### config.mk
export PLATFORM = asap7
export DESIGN_NAME = bp_update_queue_flat
export DESIGN_NICKNAME = d
export VERILOG_FILES = /design/src/rtl/bp_pkg.sv /design/src/rtl/bp_update_queue_if.sv /design/src/rtl/bp_fifo.sv /design/src/rtl/bp_update_queue.sv /design/src/flat_wrapper.sv
export SDC_FILE = /design/constraint.sdc
export NUM_CORES = 1
export LEC_CHECK = 0
export ABC_AREA = 1
export BUFFER_PORTS_ARGS = -buffer_cell BUFx2_ASAP7_75t_R
export CELL_PAD_IN_SITES_DETAIL_PLACEMENT = 0
export CELL_PAD_IN_SITES_GLOBAL_PLACEMENT = 1
export CORE_ASPECT_RATIO = 1.75
export CORE_MARGIN = 1.5
export CORE_UTILIZATION = 50
export CORNER = BC
export CTS_CLUSTER_SIZE = 40
export DETAILED_ROUTE_END_ITERATION = 8
export PLACE_DENSITY_LB_ADDON = 0.15
export SYNTH_ARGS = -nofsm -noshare
export SYNTH_HDL_FRONTEND = slang
export SYNTH_SLANG_ARGS = --single-unit
### constraint.sdc
# times in ps, capacitances in fF
create_clock -name clk -period 524 [get_ports clk]
set_input_delay 52.4 -clock clk [delete_from_list [all_inputs] [get_ports clk]]
set_output_delay 52.4 -clock clk [all_outputs]
set_load 2 [all_outputs]
### src/rtl/bp_pkg.sv
// Shared types for the return-PC predictor update queue.
// bp_update_t is the unit stored in the FIFO and compared by the duplicate filter.
package bp_pkg;

  typedef enum logic [1:0] {
    KIND_NONE = 2'd0,
    KIND_CALL = 2'd1,
    KIND_RET  = 2'd2,
    KIND_RSVD = 2'd3
  } bp_kind_t;

  typedef struct packed {
    bp_kind_t    kind;
    logic [31:0] pc;
    logic [31:0] target;
  } bp_update_t;

  // A call's return address skips the delay slot.
  localparam logic [31:0] RET_OFFSET = 32'd8;

endpackage

### src/rtl/bp_update_queue_if.sv
// Execute-side event handshake plus the predictor update port.
// The slave side is the queue; the master side is the surrounding pipeline.
interface bp_update_queue_if;
  import bp_pkg::*;

  logic        in_valid;
  logic        in_ready;
  bp_kind_t    in_kind;
  logic [31:0] in_pc;
  logic [31:0] in_target;
  logic        drain_en;
  logic        is_call;
  logic        is_ret;
  logic [31:0] call_pc;
  logic [31:0] ret_pc;
  logic [31:0] jrra_pc;

  modport slave (
    input  in_valid, in_kind, in_pc, in_target, drain_en,
    output in_ready, is_call, is_ret, call_pc, ret_pc, jrra_pc
  );

  modport master (
    output in_valid, in_kind, in_pc, in_target, drain_en,
    input  in_ready, is_call, is_ret, call_pc, ret_pc, jrra_pc
  );
endinterface

### src/rtl/bp_fifo.sv
// Circular buffer of DEPTH update records; the caller guarantees no push when
// full and no pop when empty, so the buffer itself does no overflow checking.
module bp_fifo
  import bp_pkg::*;
#(
  parameter int DEPTH = 4
) (
  input  logic                     clk,
  input  logic                     resetn,
  input  logic                     push,
  input  bp_update_t               push_data,
  input  logic                     pop,
  output bp_update_t               pop_data,
  output logic [$clog2(DEPTH):0]   count
);

  localparam int PW = $clog2(DEPTH);

  bp_update_t    mem [DEPTH];
  logic [PW-1:0] head;
  logic [PW-1:0] tail;

  assign pop_data = mem[head];

  // Pointers wrap naturally because DEPTH is a power of two.
  always_ff @(posedge clk or negedge resetn) begin
    if (!resetn) begin
      head  <= '0;
      tail  <= '0;
      count <= '0;
    end else begin
      if (push) tail <= tail + 1'b1;
      if (pop)  head <= head + 1'b1;
      case ({push, pop})
        2'b10:   count <= count + 1'b1;
        2'b01:   count <= count - 1'b1;
        default: count <= count;
      endcase
    end
  end

  always_ff @(posedge clk) begin
    if (push) mem[tail] <= push_data;
  end

endmodule

### src/rtl/bp_update_queue.sv
// Filters call/return events, buffers them, and drains one per cycle into the
// return-PC predictor as registered single-cycle update strobes.
module bp_update_queue
  import bp_pkg::*;
#(
  parameter int DEPTH    = 4,
  parameter int CNT_BITS = 16
) (
  input  logic                   clk,
  input  logic                   resetn,
  bp_update_queue_if.slave       bus,
  output logic [$clog2(DEPTH):0] count,
  output logic [CNT_BITS-1:0]    dup_drop_cnt
);

  localparam int CW = $clog2(DEPTH) + 1;
  localparam logic [CW-1:0] FULL_CNT = CW'(DEPTH);
  localparam logic [CW-1:0] ONE_CNT  = CW'(1);

  bp_update_t in_rec;
  bp_update_t last_rec;
  bp_update_t head_rec;
  logic       last_valid;
  logic       accept;
  logic       is_event;
  logic       is_dup;
  logic       push;
  logic       pop;

  assign in_rec = '{kind: bus.in_kind, pc: bus.in_pc, target: bus.in_target};

  // Ready is held low through reset so nothing is consumed before the queue exists.
  assign bus.in_ready = resetn && (count != FULL_CNT);
  assign accept       = bus.in_valid && bus.in_ready;
  assign is_event     = (bus.in_kind == KIND_CALL) || (bus.in_kind == KIND_RET);
  assign is_dup       = last_valid && (in_rec == last_rec);
  assign push         = accept && is_event && !is_dup;
  assign pop          = (count != '0) && bus.drain_en;

  bp_fifo #(.DEPTH(DEPTH)) u_fifo (
    .clk       (clk),
    .resetn    (resetn),
    .push      (push),
    .push_data (in_rec),
    .pop       (pop),
    .pop_data  (head_rec),
    .count     (count)
  );

  // Forgetting the last record on drain-to-empty lets a repeat event re-train.
  always_ff @(posedge clk or negedge resetn) begin
    if (!resetn) begin
      last_valid <= 1'b0;
      last_rec   <= '0;
    end else if (push) begin
      last_valid <= 1'b1;
      last_rec   <= in_rec;
    end else if (pop && count == ONE_CNT) begin
      last_valid <= 1'b0;
    end
  end

  always_ff @(posedge clk or negedge resetn) begin
    if (!resetn) begin
      dup_drop_cnt <= '0;
    end else if (accept && is_event && is_dup && dup_drop_cnt != '1) begin
      dup_drop_cnt <= dup_drop_cnt + 1'b1;
    end
  end

  always_ff @(posedge clk or negedge resetn) begin
    if (!resetn) begin
      bus.is_call <= 1'b0;
      bus.is_ret  <= 1'b0;
      bus.call_pc <= '0;
      bus.ret_pc  <= '0;
      bus.jrra_pc <= '0;
    end else begin
      bus.is_call <= 1'b0;
      bus.is_ret  <= 1'b0;
      if (pop) begin
        if (head_rec.kind == KIND_CALL) begin
          bus.is_call <= 1'b1;
          bus.call_pc <= head_rec.pc;
          bus.ret_pc  <= head_rec.pc + RET_OFFSET;
          bus.jrra_pc <= '0;
        end else begin
          bus.is_ret  <= 1'b1;
          bus.call_pc <= '0;
          bus.ret_pc  <= head_rec.target;
          bus.jrra_pc <= head_rec.pc;
        end
      end
    end
  end

endmodule
### src/flat_wrapper.sv
// flat-port wrapper written by rule: the top's interface ports become plain ports
module bp_update_queue_flat import bp_pkg::*;
#(
  parameter int DEPTH    = 4,
  parameter int CNT_BITS = 16
)
  (clk, resetn, count, dup_drop_cnt, bus_in_valid, bus_in_kind, bus_in_pc, bus_in_target, bus_drain_en, bus_in_ready, bus_is_call, bus_is_ret, bus_call_pc, bus_ret_pc, bus_jrra_pc);
  bp_update_queue_if bus_i ();
  input  logic clk;
  input  logic resetn;
  output logic [$clog2(DEPTH):0] count;
  output logic [CNT_BITS-1:0] dup_drop_cnt;
  input wire logic [$bits(bus_i.in_valid)-1:0] bus_in_valid;
  input wire logic [$bits(bus_i.in_kind)-1:0] bus_in_kind;
  input wire logic [$bits(bus_i.in_pc)-1:0] bus_in_pc;
  input wire logic [$bits(bus_i.in_target)-1:0] bus_in_target;
  input wire logic [$bits(bus_i.drain_en)-1:0] bus_drain_en;
  output wire logic [$bits(bus_i.in_ready)-1:0] bus_in_ready;
  output wire logic [$bits(bus_i.is_call)-1:0] bus_is_call;
  output wire logic [$bits(bus_i.is_ret)-1:0] bus_is_ret;
  output wire logic [$bits(bus_i.call_pc)-1:0] bus_call_pc;
  output wire logic [$bits(bus_i.ret_pc)-1:0] bus_ret_pc;
  output wire logic [$bits(bus_i.jrra_pc)-1:0] bus_jrra_pc;
  assign bus_i.in_valid = bus_in_valid;
  assign bus_i.in_kind = bus_in_kind;
  assign bus_i.in_pc = bus_in_pc;
  assign bus_i.in_target = bus_in_target;
  assign bus_i.drain_en = bus_drain_en;
  assign bus_in_ready = bus_i.in_ready;
  assign bus_is_call = bus_i.is_call;
  assign bus_is_ret = bus_i.is_ret;
  assign bus_call_pc = bus_i.call_pc;
  assign bus_ret_pc = bus_i.ret_pc;
  assign bus_jrra_pc = bus_i.jrra_pc;
  bp_update_queue #(.DEPTH(DEPTH), .CNT_BITS(CNT_BITS)) u_core (.clk(clk), .resetn(resetn), .bus(bus_i), .count(count), .dup_drop_cnt(dup_drop_cnt));
endmodule
### Word-level counts from Yosys, hierarchy flattened

Memories as Yosys holds them, arrays and structs flattened.
Index checks and enable logic that the tools add are counted.

* $add $sub $neg: 6
* eq/ne operators: 9
* muxes and demuxes: 12
* reductions and logical operators: 14

Operators with widths (count)
* $mux 32: 3
* $eq 66x66->1: 1
* $add 32x4->32 const B: 1
* $add 16x1->16 const B: 1
* $ne 16x16->1 const B: 1
* $logic_and 1x1->1: 9
* $mux 1: 8
* $eq 2x1->1 const B: 3
* $pmux 3 s2: 1
* $add 2x1->2 const B: 2
* $eq 2x2->1 const B: 2
* $reduce_bool 2->1: 2
* $add 3x1->3 const B: 1
* $eq 3x1->1 const B: 1
* $ne 3x3->1 const B: 1
* $reduce_bool 3->1: 1
* $sub 3x1->3 const B: 1
* $logic_not 1->1: 1
* $logic_or 1x1->1: 1

* bits in registers: 188
* bits in writable memories: 264
* input bits: 70
* output and inout bits: 118
* memories kept: 1

Memories
* u_core.u_fifo.mem: words 4, bits a word 66, read ports 1, clocked after memory_dff 0, write ports 1, line bp_fifo.sv:19 `bp_update_t mem [DEPTH];`

### Logic depth before layout (Yosys ltp)

Gate-level depths: netlist of run 1.

* depth in word-level cells: 7
* mapped depth: 15
* mapped depth without buffers: 12

### By module

A second synthesis of run 1 with hierarchy kept.

* cells, all modules: 2488
* area, all modules: 339.087 um^2

By module, submodules not included
* bp_fifo: instances 1, cells an instance 1424, area an instance 186.478 um^2
* bp_update_queue: instances 1, cells an instance 1064, area an instance 152.609 um^2

### Least setup slack after synthesis of run 1

No wires, ideal clock.

* path type: input -> register
* from: in bus_in_pc[6]
* to: mem u_core.u_fifo.mem[1][64] (netlist bit)
* arrival: 241.1 ps
* required time: 509.2 ps
* path slack: 268.1 ps
* cell stages on the path: 14
* path buffers: 4
* cells stage by stage: BUFx2 NAND2x1 OAI21x1 NOR2x1 NAND2x1 NOR2x1 NAND2x1 NOR3x1 AOI21x1 BUFx6f NAND2x2 BUFx4f BUFx3 OAI21x1

* cells in the longest elaborated chain, start to end: 6

Ends and longest elaborated chain
* from (decl): line flat_wrapper.sv:15 `input wire logic [$bits(bus_i.in_pc)-1:0] bus_in_pc;`
* $eq 66x66->1: line bp_update_queue.sv:36 `assign is_dup = last_valid && (in_rec == last_rec);`
* $logic_and 1x1->1: line bp_update_queue.sv:36
* $logic_not 1->1: line bp_update_queue.sv:37 `assign push = accept && is_event && !is_dup;`
* $logic_and 1x1->1: line bp_update_queue.sv:37
* $mux 1: line bp_fifo.sv:43 `if (push) mem[tail] <= push_data;`
* $mux 1 (not written as such): line bp_fifo.sv:43
* to (decl): line bp_fifo.sv:19

Every way passes these cells.

### Worst setup path after layout of run 1

* from: reg u_core.u_fifo.head[1]
* to: reg, netlist name u_core.bus.ret_pc[27]

* cells in the longest elaborated chain, start to end: 3
* elaborated cells on any way between the ends: 4
* classes of those cells: add/sub: 1; eq/ne: 1; mux: 1; memory: 1

Ends and longest elaborated chain
* from (decl): line bp_fifo.sv:20 `logic [PW-1:0] head;`
* from (signal assigned): line bp_fifo.sv:33 `if (pop) head <= head + 1'b1;`
* $mem_v2 4x66 *
* $add 32x4->32 / $eq 2x1->1 (equally long branches): line bp_update_queue.sv:85, bp_update_queue.sv:82
* $mux 32 *: line bp_update_queue.sv:82 `if (head_rec.kind == KIND_CALL) begin`

Mark *: on every way between the ends. The rest lies on a longest branch, timed or not.
A chain may end at the register's enable or synchronous reset.

==> out/results.ini, run 1 <==
[sta]
rsz0062_at_grt=no
tns_ps=0
period_needed_ps=403
worstMarginPinSlew_ps=277
drv_slew=0
slew_headroom=0.135
skew_ps=9.39
setup_viol=0
min_period_over_period=0.769
timing.final.hold_violations=0
max_freq_ghz=2.48

[clocking]
cts.sinks=452
tritoncts=built
cts_buffers=22
max-clock-path-buffers=3
clock_latency_ps=75
cts-resized-gates=0
path_clk_slew_ps=18
cts-htree-levels=1
root_buffer=BUFx8

[power_and_ir_drop]
vdd_drop_max_mv=6.68
p_leak_nw=181
powerDensity_nw_per_um2=18800

[route]
vias=23600
drtIter0Drc=490
wl_um=8410
routedWlPerCell_um=2.68
antenna_left=0
wl_m2_um=3020
drc=0
wl_m3_um=4490
first_pass_iters=4
wl_m4_um=712
viasPerCell=7.51

[logic_synthesis]
syn_inst=2544
syn_area_sq_um=340
synth_area_leaders=DFFHQNx1 23%, DFFASRHQNx1 21%, AO21x1 11%, OAI21x1 11%, NOR2x1 7.3%
synth_area_leader_cell=DFFHQNx1
yosysUniqueCellTypes=39
synth_flop_cell=DFFHQNx1
synthTopCellsByCount=422 x AO21x1, 320 x INVx1, 314 x OAI21x1, 283 x NOR2x1, 264 x DFFHQNx1
yosys.area.top_type_share=0.226
ys_ff_latch=452
yosysSeqAreaShare=0.436
synth.most_common_cell=AO21x1
yosys_warnings=1
synth.avg_cell_area_sq_um=0.134
ys_async_sr_fraction=0.416

[floorplan]
die_w_um=22.7
fp.coreArea_sq_um=674
die_area_sq_um=852
die_h_um=37.5
start_util=0.504
boundaryPins=188
num_rows=127

[final_layout]
fin_util=0.551
fin_cells=3139
antenna_cells=0
drive_gt1_frac=0.152
area_delta_synth_final_pct=9.22
nNetsFinal=2939

[setup_path]
path_buf_inv=3
crit_chain=INVx6 -> BUFx6f -> AO21x1 -> OAI22x1 -> NOR2x1 -> NAND2x1 -> NOR2x1 -> NAND2x2 -> NOR3x1 -> INVx2 -> NAND2x1 -> AOI21x1
critPathMaxFanout=70
worstSetupPathType=flip-flop to flip-flop
rr_worst_depth=12
cp-start-kind=flip-flop
crit_slowest_cell=DFFASRHQNx1
endpoint_kind=flip-flop
crit_arrival_ps=462
worstSetupPathDepth=12
crit_required_ps=583
cp_top_family=simple AND/OR/NAND/NOR gates
critPathMaxStageDelay_ps=56

[hold_path]
min_path_type=input pin to flip-flop
hold_path_depth=2

[grt]
overflow=0
grt_first_pass_wirelength_um=12500
grt_start_max_net_pins=141
grt_usage=0.117
grt_pass1_vias=21000

[placed_design]
globalplace.congestion=0.582
dp_cells=3032
dp_hpwl_um=6070
port-buffer-count=187

[run_status]
run_status=finished, final reports clean

[flow_run]
max_cap_violations=0

==> layer usage <==
layer,part of all wire,up-vias,global-route usage
M5,0.023,0,0.0202
M4,0.085,124,0.0200
M7,0,-,0
M3,0.53,1281,0.264
M2,0.36,13400,0.261
M1,-,8749,-
M6,0,0,0
==> per-stage QoR <==
step	cell area (sq um)	power (W)	setup slack [ps]	hold WS (ps)
floorplan	348	0.00554	268	35.5
global placement	358	0.00608	136	41.9
detailed placement	358	0.00612	129	42.5
CTS	371	0.00699	150	0.520
global route	371	0.00720	119	0.0898
finish	371	0.00698	121	4.51
==> registers in the layout, indices dropped and copies added, names as in the netlist <==
name,cells
u_core.bus.call_pc,32
u_core.bus.is_call,1
u_core.bus.is_ret,1
u_core.bus.jrra_pc,32
u_core.bus.ret_pc,32
u_core.dup_drop_cnt,16
u_core.last_rec,66
u_core.last_valid,1
u_core.u_fifo.count,3
u_core.u_fifo.head,2
u_core.u_fifo.mem,264
u_core.u_fifo.tail,2
==> report_power, final <==
part,switching [W],internal (W)
registers,0.000354,0.00227
logic,0.00205,0.00142
clock network,0.000463,0.000424
==> what timing repair did <==
| item | CTS | global route |
|---|---|---|
| hold buffers | 64 | 3 |
| endpoints found under the hold margin | 102 | 3 |
| setup buffers | 0 | 0 |
==> cells in the final DEF, fill, tap and decap left out, types with 3 or more instances in the layout <==
cell type	instances
NOR3x1	6
INVx2	11
NAND2x1	256
AOI22x1	8
BUFx3	17
NOR2x2	7
NAND2x2	12
NOR2x1	283
BUFx2	255
BUFx8	3
AND2x2	13
INVx3	7
AOI21x1	39
AND3x1	11
NAND3x1	12
DFFHQNx1	264
OAI22x1	34
DFFASRHQNx1	188
OR2x2	5
XNOR2x2	5
OAI21x1	314
AO221x1	5
BUFx6f	10
XOR2x2	43
OA21x2	15
OA22x2	4
AO22x1	64
INVx1	320
AO21x1	421
AO32x1	28
BUFx16f	20
TIEHIx1	188
==> path summary, 6_finish.rpt <==
path                                              startpoint                                  end  slack (ps)
max                        u_core.u_fifo.head[1]$_DFFE_PN0P_    u_core.bus.ret_pc[27]$_DFFE_PN0P_         121
min                                             bus_in_pc[6]      u_core.last_rec[38]$_DFFE_PN0P_           5
max reg2reg                u_core.u_fifo.head[1]$_DFFE_PN0P_    u_core.bus.ret_pc[27]$_DFFE_PN0P_         121
min reg2reg                u_core.u_fifo.mem[3][6]$_DFFE_PP_    u_core.u_fifo.mem[3][6]$_DFFE_PP_          43
max in group asynchronous                             resetn  u_core.dup_drop_cnt[14]$_DFFE_PN0P_         360
min in group asynchronous                             resetn    u_core.u_fifo.head[1]$_DFFE_PN0P_           8
==> cell type report <==
class	instances	area [sq um]
tap	254	7.41
tie	188	8.22
clock buffer	28	7.67
fill	3619	303
inverter	332	14.8
multi-input combinational	1592	163
timing repair buffer	281	21.5
sequential	452	148
clock inverter	12	0.962
==> cells by family after synthesis <==
group	after synthesis	synth area share
buffers and inverters	499	0.0859
flip-flops	452	0.436
AO/OA/AOI/OAI	933	0.290
XOR/XNOR	50	0.0237
other	1	0.000129
AND/OR/NAND/NOR	609	0.164
(Power assumes the default switching activity.)
==> run 2, diff against run 1 <==
CORE_UTILIZATION = 44   (was 50)
clock period = 340 ps   (was 524 ps; I/O delays follow)
==> run 2 against run 1 <==
Compared with the run above:
- die area up 12%
- fmax up 29%
- sequential share of layout area down 1.3 points
- largest power group unchanged
- sequential power up 54%
- clock skew up 1.3 ps
- power up 57%
- clock power up 57%
- core utilization down 4.8 points
- global-route usage down 0.47 points
==> out/results.ini, run 2 (synthesis gave the netlist of run 1 again) <==
[sta]
rsz0062_at_grt=no
min_period_over_period=0.921
setup_viol=0
worstMarginPinSlew_ps=293
period_needed_ps=313
tns_ps=0
max_freq_ghz=3.19
timing.final.hold_violations=0
slew_headroom=0.0856
skew_ps=10.7
drv_slew=0

[setup_path]
worstSetupPathType=flip-flop to flip-flop
endpoint_kind=flip-flop
crit_arrival_ps=371
crit_chain=INVx6 -> BUFx6f -> AO21x1 -> OAI22x1 -> NOR2x1 -> NAND2x1 -> NOR2x1 -> NAND2x2 -> NOR2x2 -> INVx2 -> NAND2x1 -> AOI21x1
crit_required_ps=398
critPathMaxFanout=31
rrSetupSlack_ps=27
cp-start-kind=flip-flop
crit_slowest_cell=DFFASRHQNx1
critPathMaxStageDelay_ps=55

[final_layout]
antenna_cells=0
largest_reg_flops=264
drive_gt1_frac=0.192
fin_util=0.503
nNetsFinal=3084
top_regs=u_core.u_fifo.mem: 264 flops, u_core.last_rec: 66 flops
area_delta_synth_final_pct=13.0
layout_commonest_cell=AO21x1
final_cell_mix=421 x AO21x1, 356 x BUFx2, 321 x INVx1
top_register=u_core.u_fifo.mem

[route]
vias=24200
wl_m4_um=642
wl_um=9190
wl_m3_um=5020
drc=0
drtIter0Drc=440
wl_m2_um=3340
first_pass_iters=4
viasPerCell=7.34
routedWlPerCell_um=2.79
antenna_left=0
top_layer=M5

[floorplan]
start_util=0.445
die_h_um=39.8
die_w_um=24.0
die_area_sq_um=955
fp.coreArea_sq_um=764
boundaryPins=188
num_rows=135

[clocking]
cts-resized-gates=0
path_clk_slew_ps=20
cts-htree-levels=1
clock_latency_ps=76
max-clock-path-buffers=3
tritoncts=built
root_buffer=BUFx8
cts_buffers=23
cts.sinks=452

[power_and_ir_drop]
powerDensity_nw_per_um2=28500
total_power_w=0.0109
vdd_drop_max_mv=9.75
p_leak_nw=190

[grt]
grt_first_pass_wirelength_um=13400
overflow=0
grt_start_max_net_pins=83
grt_usage=0.113
grt_pass1_vias=21800

[placed_design]
globalplace.congestion=0.584
port-buffer-count=187
dp_hpwl_um=6760

[run_status]
run_status=finished, final reports clean

[flow_run]
max_cap_violations=0

[hold_path]
min_path_type=input pin to flip-flop

## run 2: cell count changes in the layout (fill, tap and decap cells not counted), moves of 2 or more
cell / previous run / this run
INVx3: 7 / 4
BUFx4f: 1 / 3
BUFx6f: 10 / 25
BUFx3: 17 / 46
BUFx2: 255 / 356
## run 2: per-layer routing
metal  vias up  track usage
M1        9038            -
M2       13900        0.245
M3        1211        0.261
M4         111       0.0174
M5           0       0.0170
M6           0            0
M7           -            0
## run 2: final timing paths
check / from / endpoint / cells after the start
worst max-delay path: u_core.u_fifo.head[1]$_DFFE_PN0P_ / u_core.bus.ret_pc[29]$_DFFE_PN0P_ / 12
worst min-delay path: bus_in_target[24] / u_core.u_fifo.mem[3][24]$_DFFE_PP_ / 4
worst max register to register: u_core.u_fifo.head[1]$_DFFE_PN0P_ / u_core.bus.ret_pc[29]$_DFFE_PN0P_ / 12
worst min register to register: u_core.last_valid$_DFFE_PN0P_ / u_core.last_valid$_DFFE_PN0P_ / 1
max in group asynchronous: resetn / u_core.last_rec[22]$_DFFE_PN0P_ / 4
min in group asynchronous: resetn / u_core.u_fifo.head[0]$_DFFE_PN0P_ / 3
## run 2: critical path: cells and delay by family, from the launching register on
family,cells,cell delay [ps]
AOI/OAI and AO/OA,3,49
buffers and inverters,3,60
DFF,1,55
and+or+nand+nor,6,114
## run 2: where the power goes
part           internal [W]  leakage, nW  total (W)  switching, W
sequential          0.00349         61.9    0.00404      0.000545
clock              0.000669         8.39    0.00139      0.000719
combinational       0.00229          120    0.00551       0.00322
## run 2: area by class of cell
| class | count | area [sq um] |
|---|---|---|
| fill | 4092 | 380 |
| multi-input combinational | 1592 | 163 |
| sequential | 452 | 148 |
| timing repair buffer | 425 | 33.5 |
| inverter | 332 | 14.8 |
| tie | 188 | 8.22 |
| clock buffer | 32 | 8.02 |
| tap | 270 | 7.87 |
| clock inverter | 9 | 0.933 |
## run 2: stage by stage
step,instance area (sq um),hold slack (ps),worst slack (ps),std cells
floorplan,348,17.1,87.9,2731
global placement,363,39.5,35.6,3092
detailed placement,363,39.5,34.5,3092
CTS,384,0.00235,29.5,3294
global route,384,0.273,15.5,3300
finish,384,2.11,26.9,3300
## run 2: timing repair
| item | 4_1_cts | 5_1_grt |
|---|---|---|
| hold endpoints to repair | 401 | 8 |
| setup buffers | 0 | 0 |
| hold buffers | 161 | 6 |
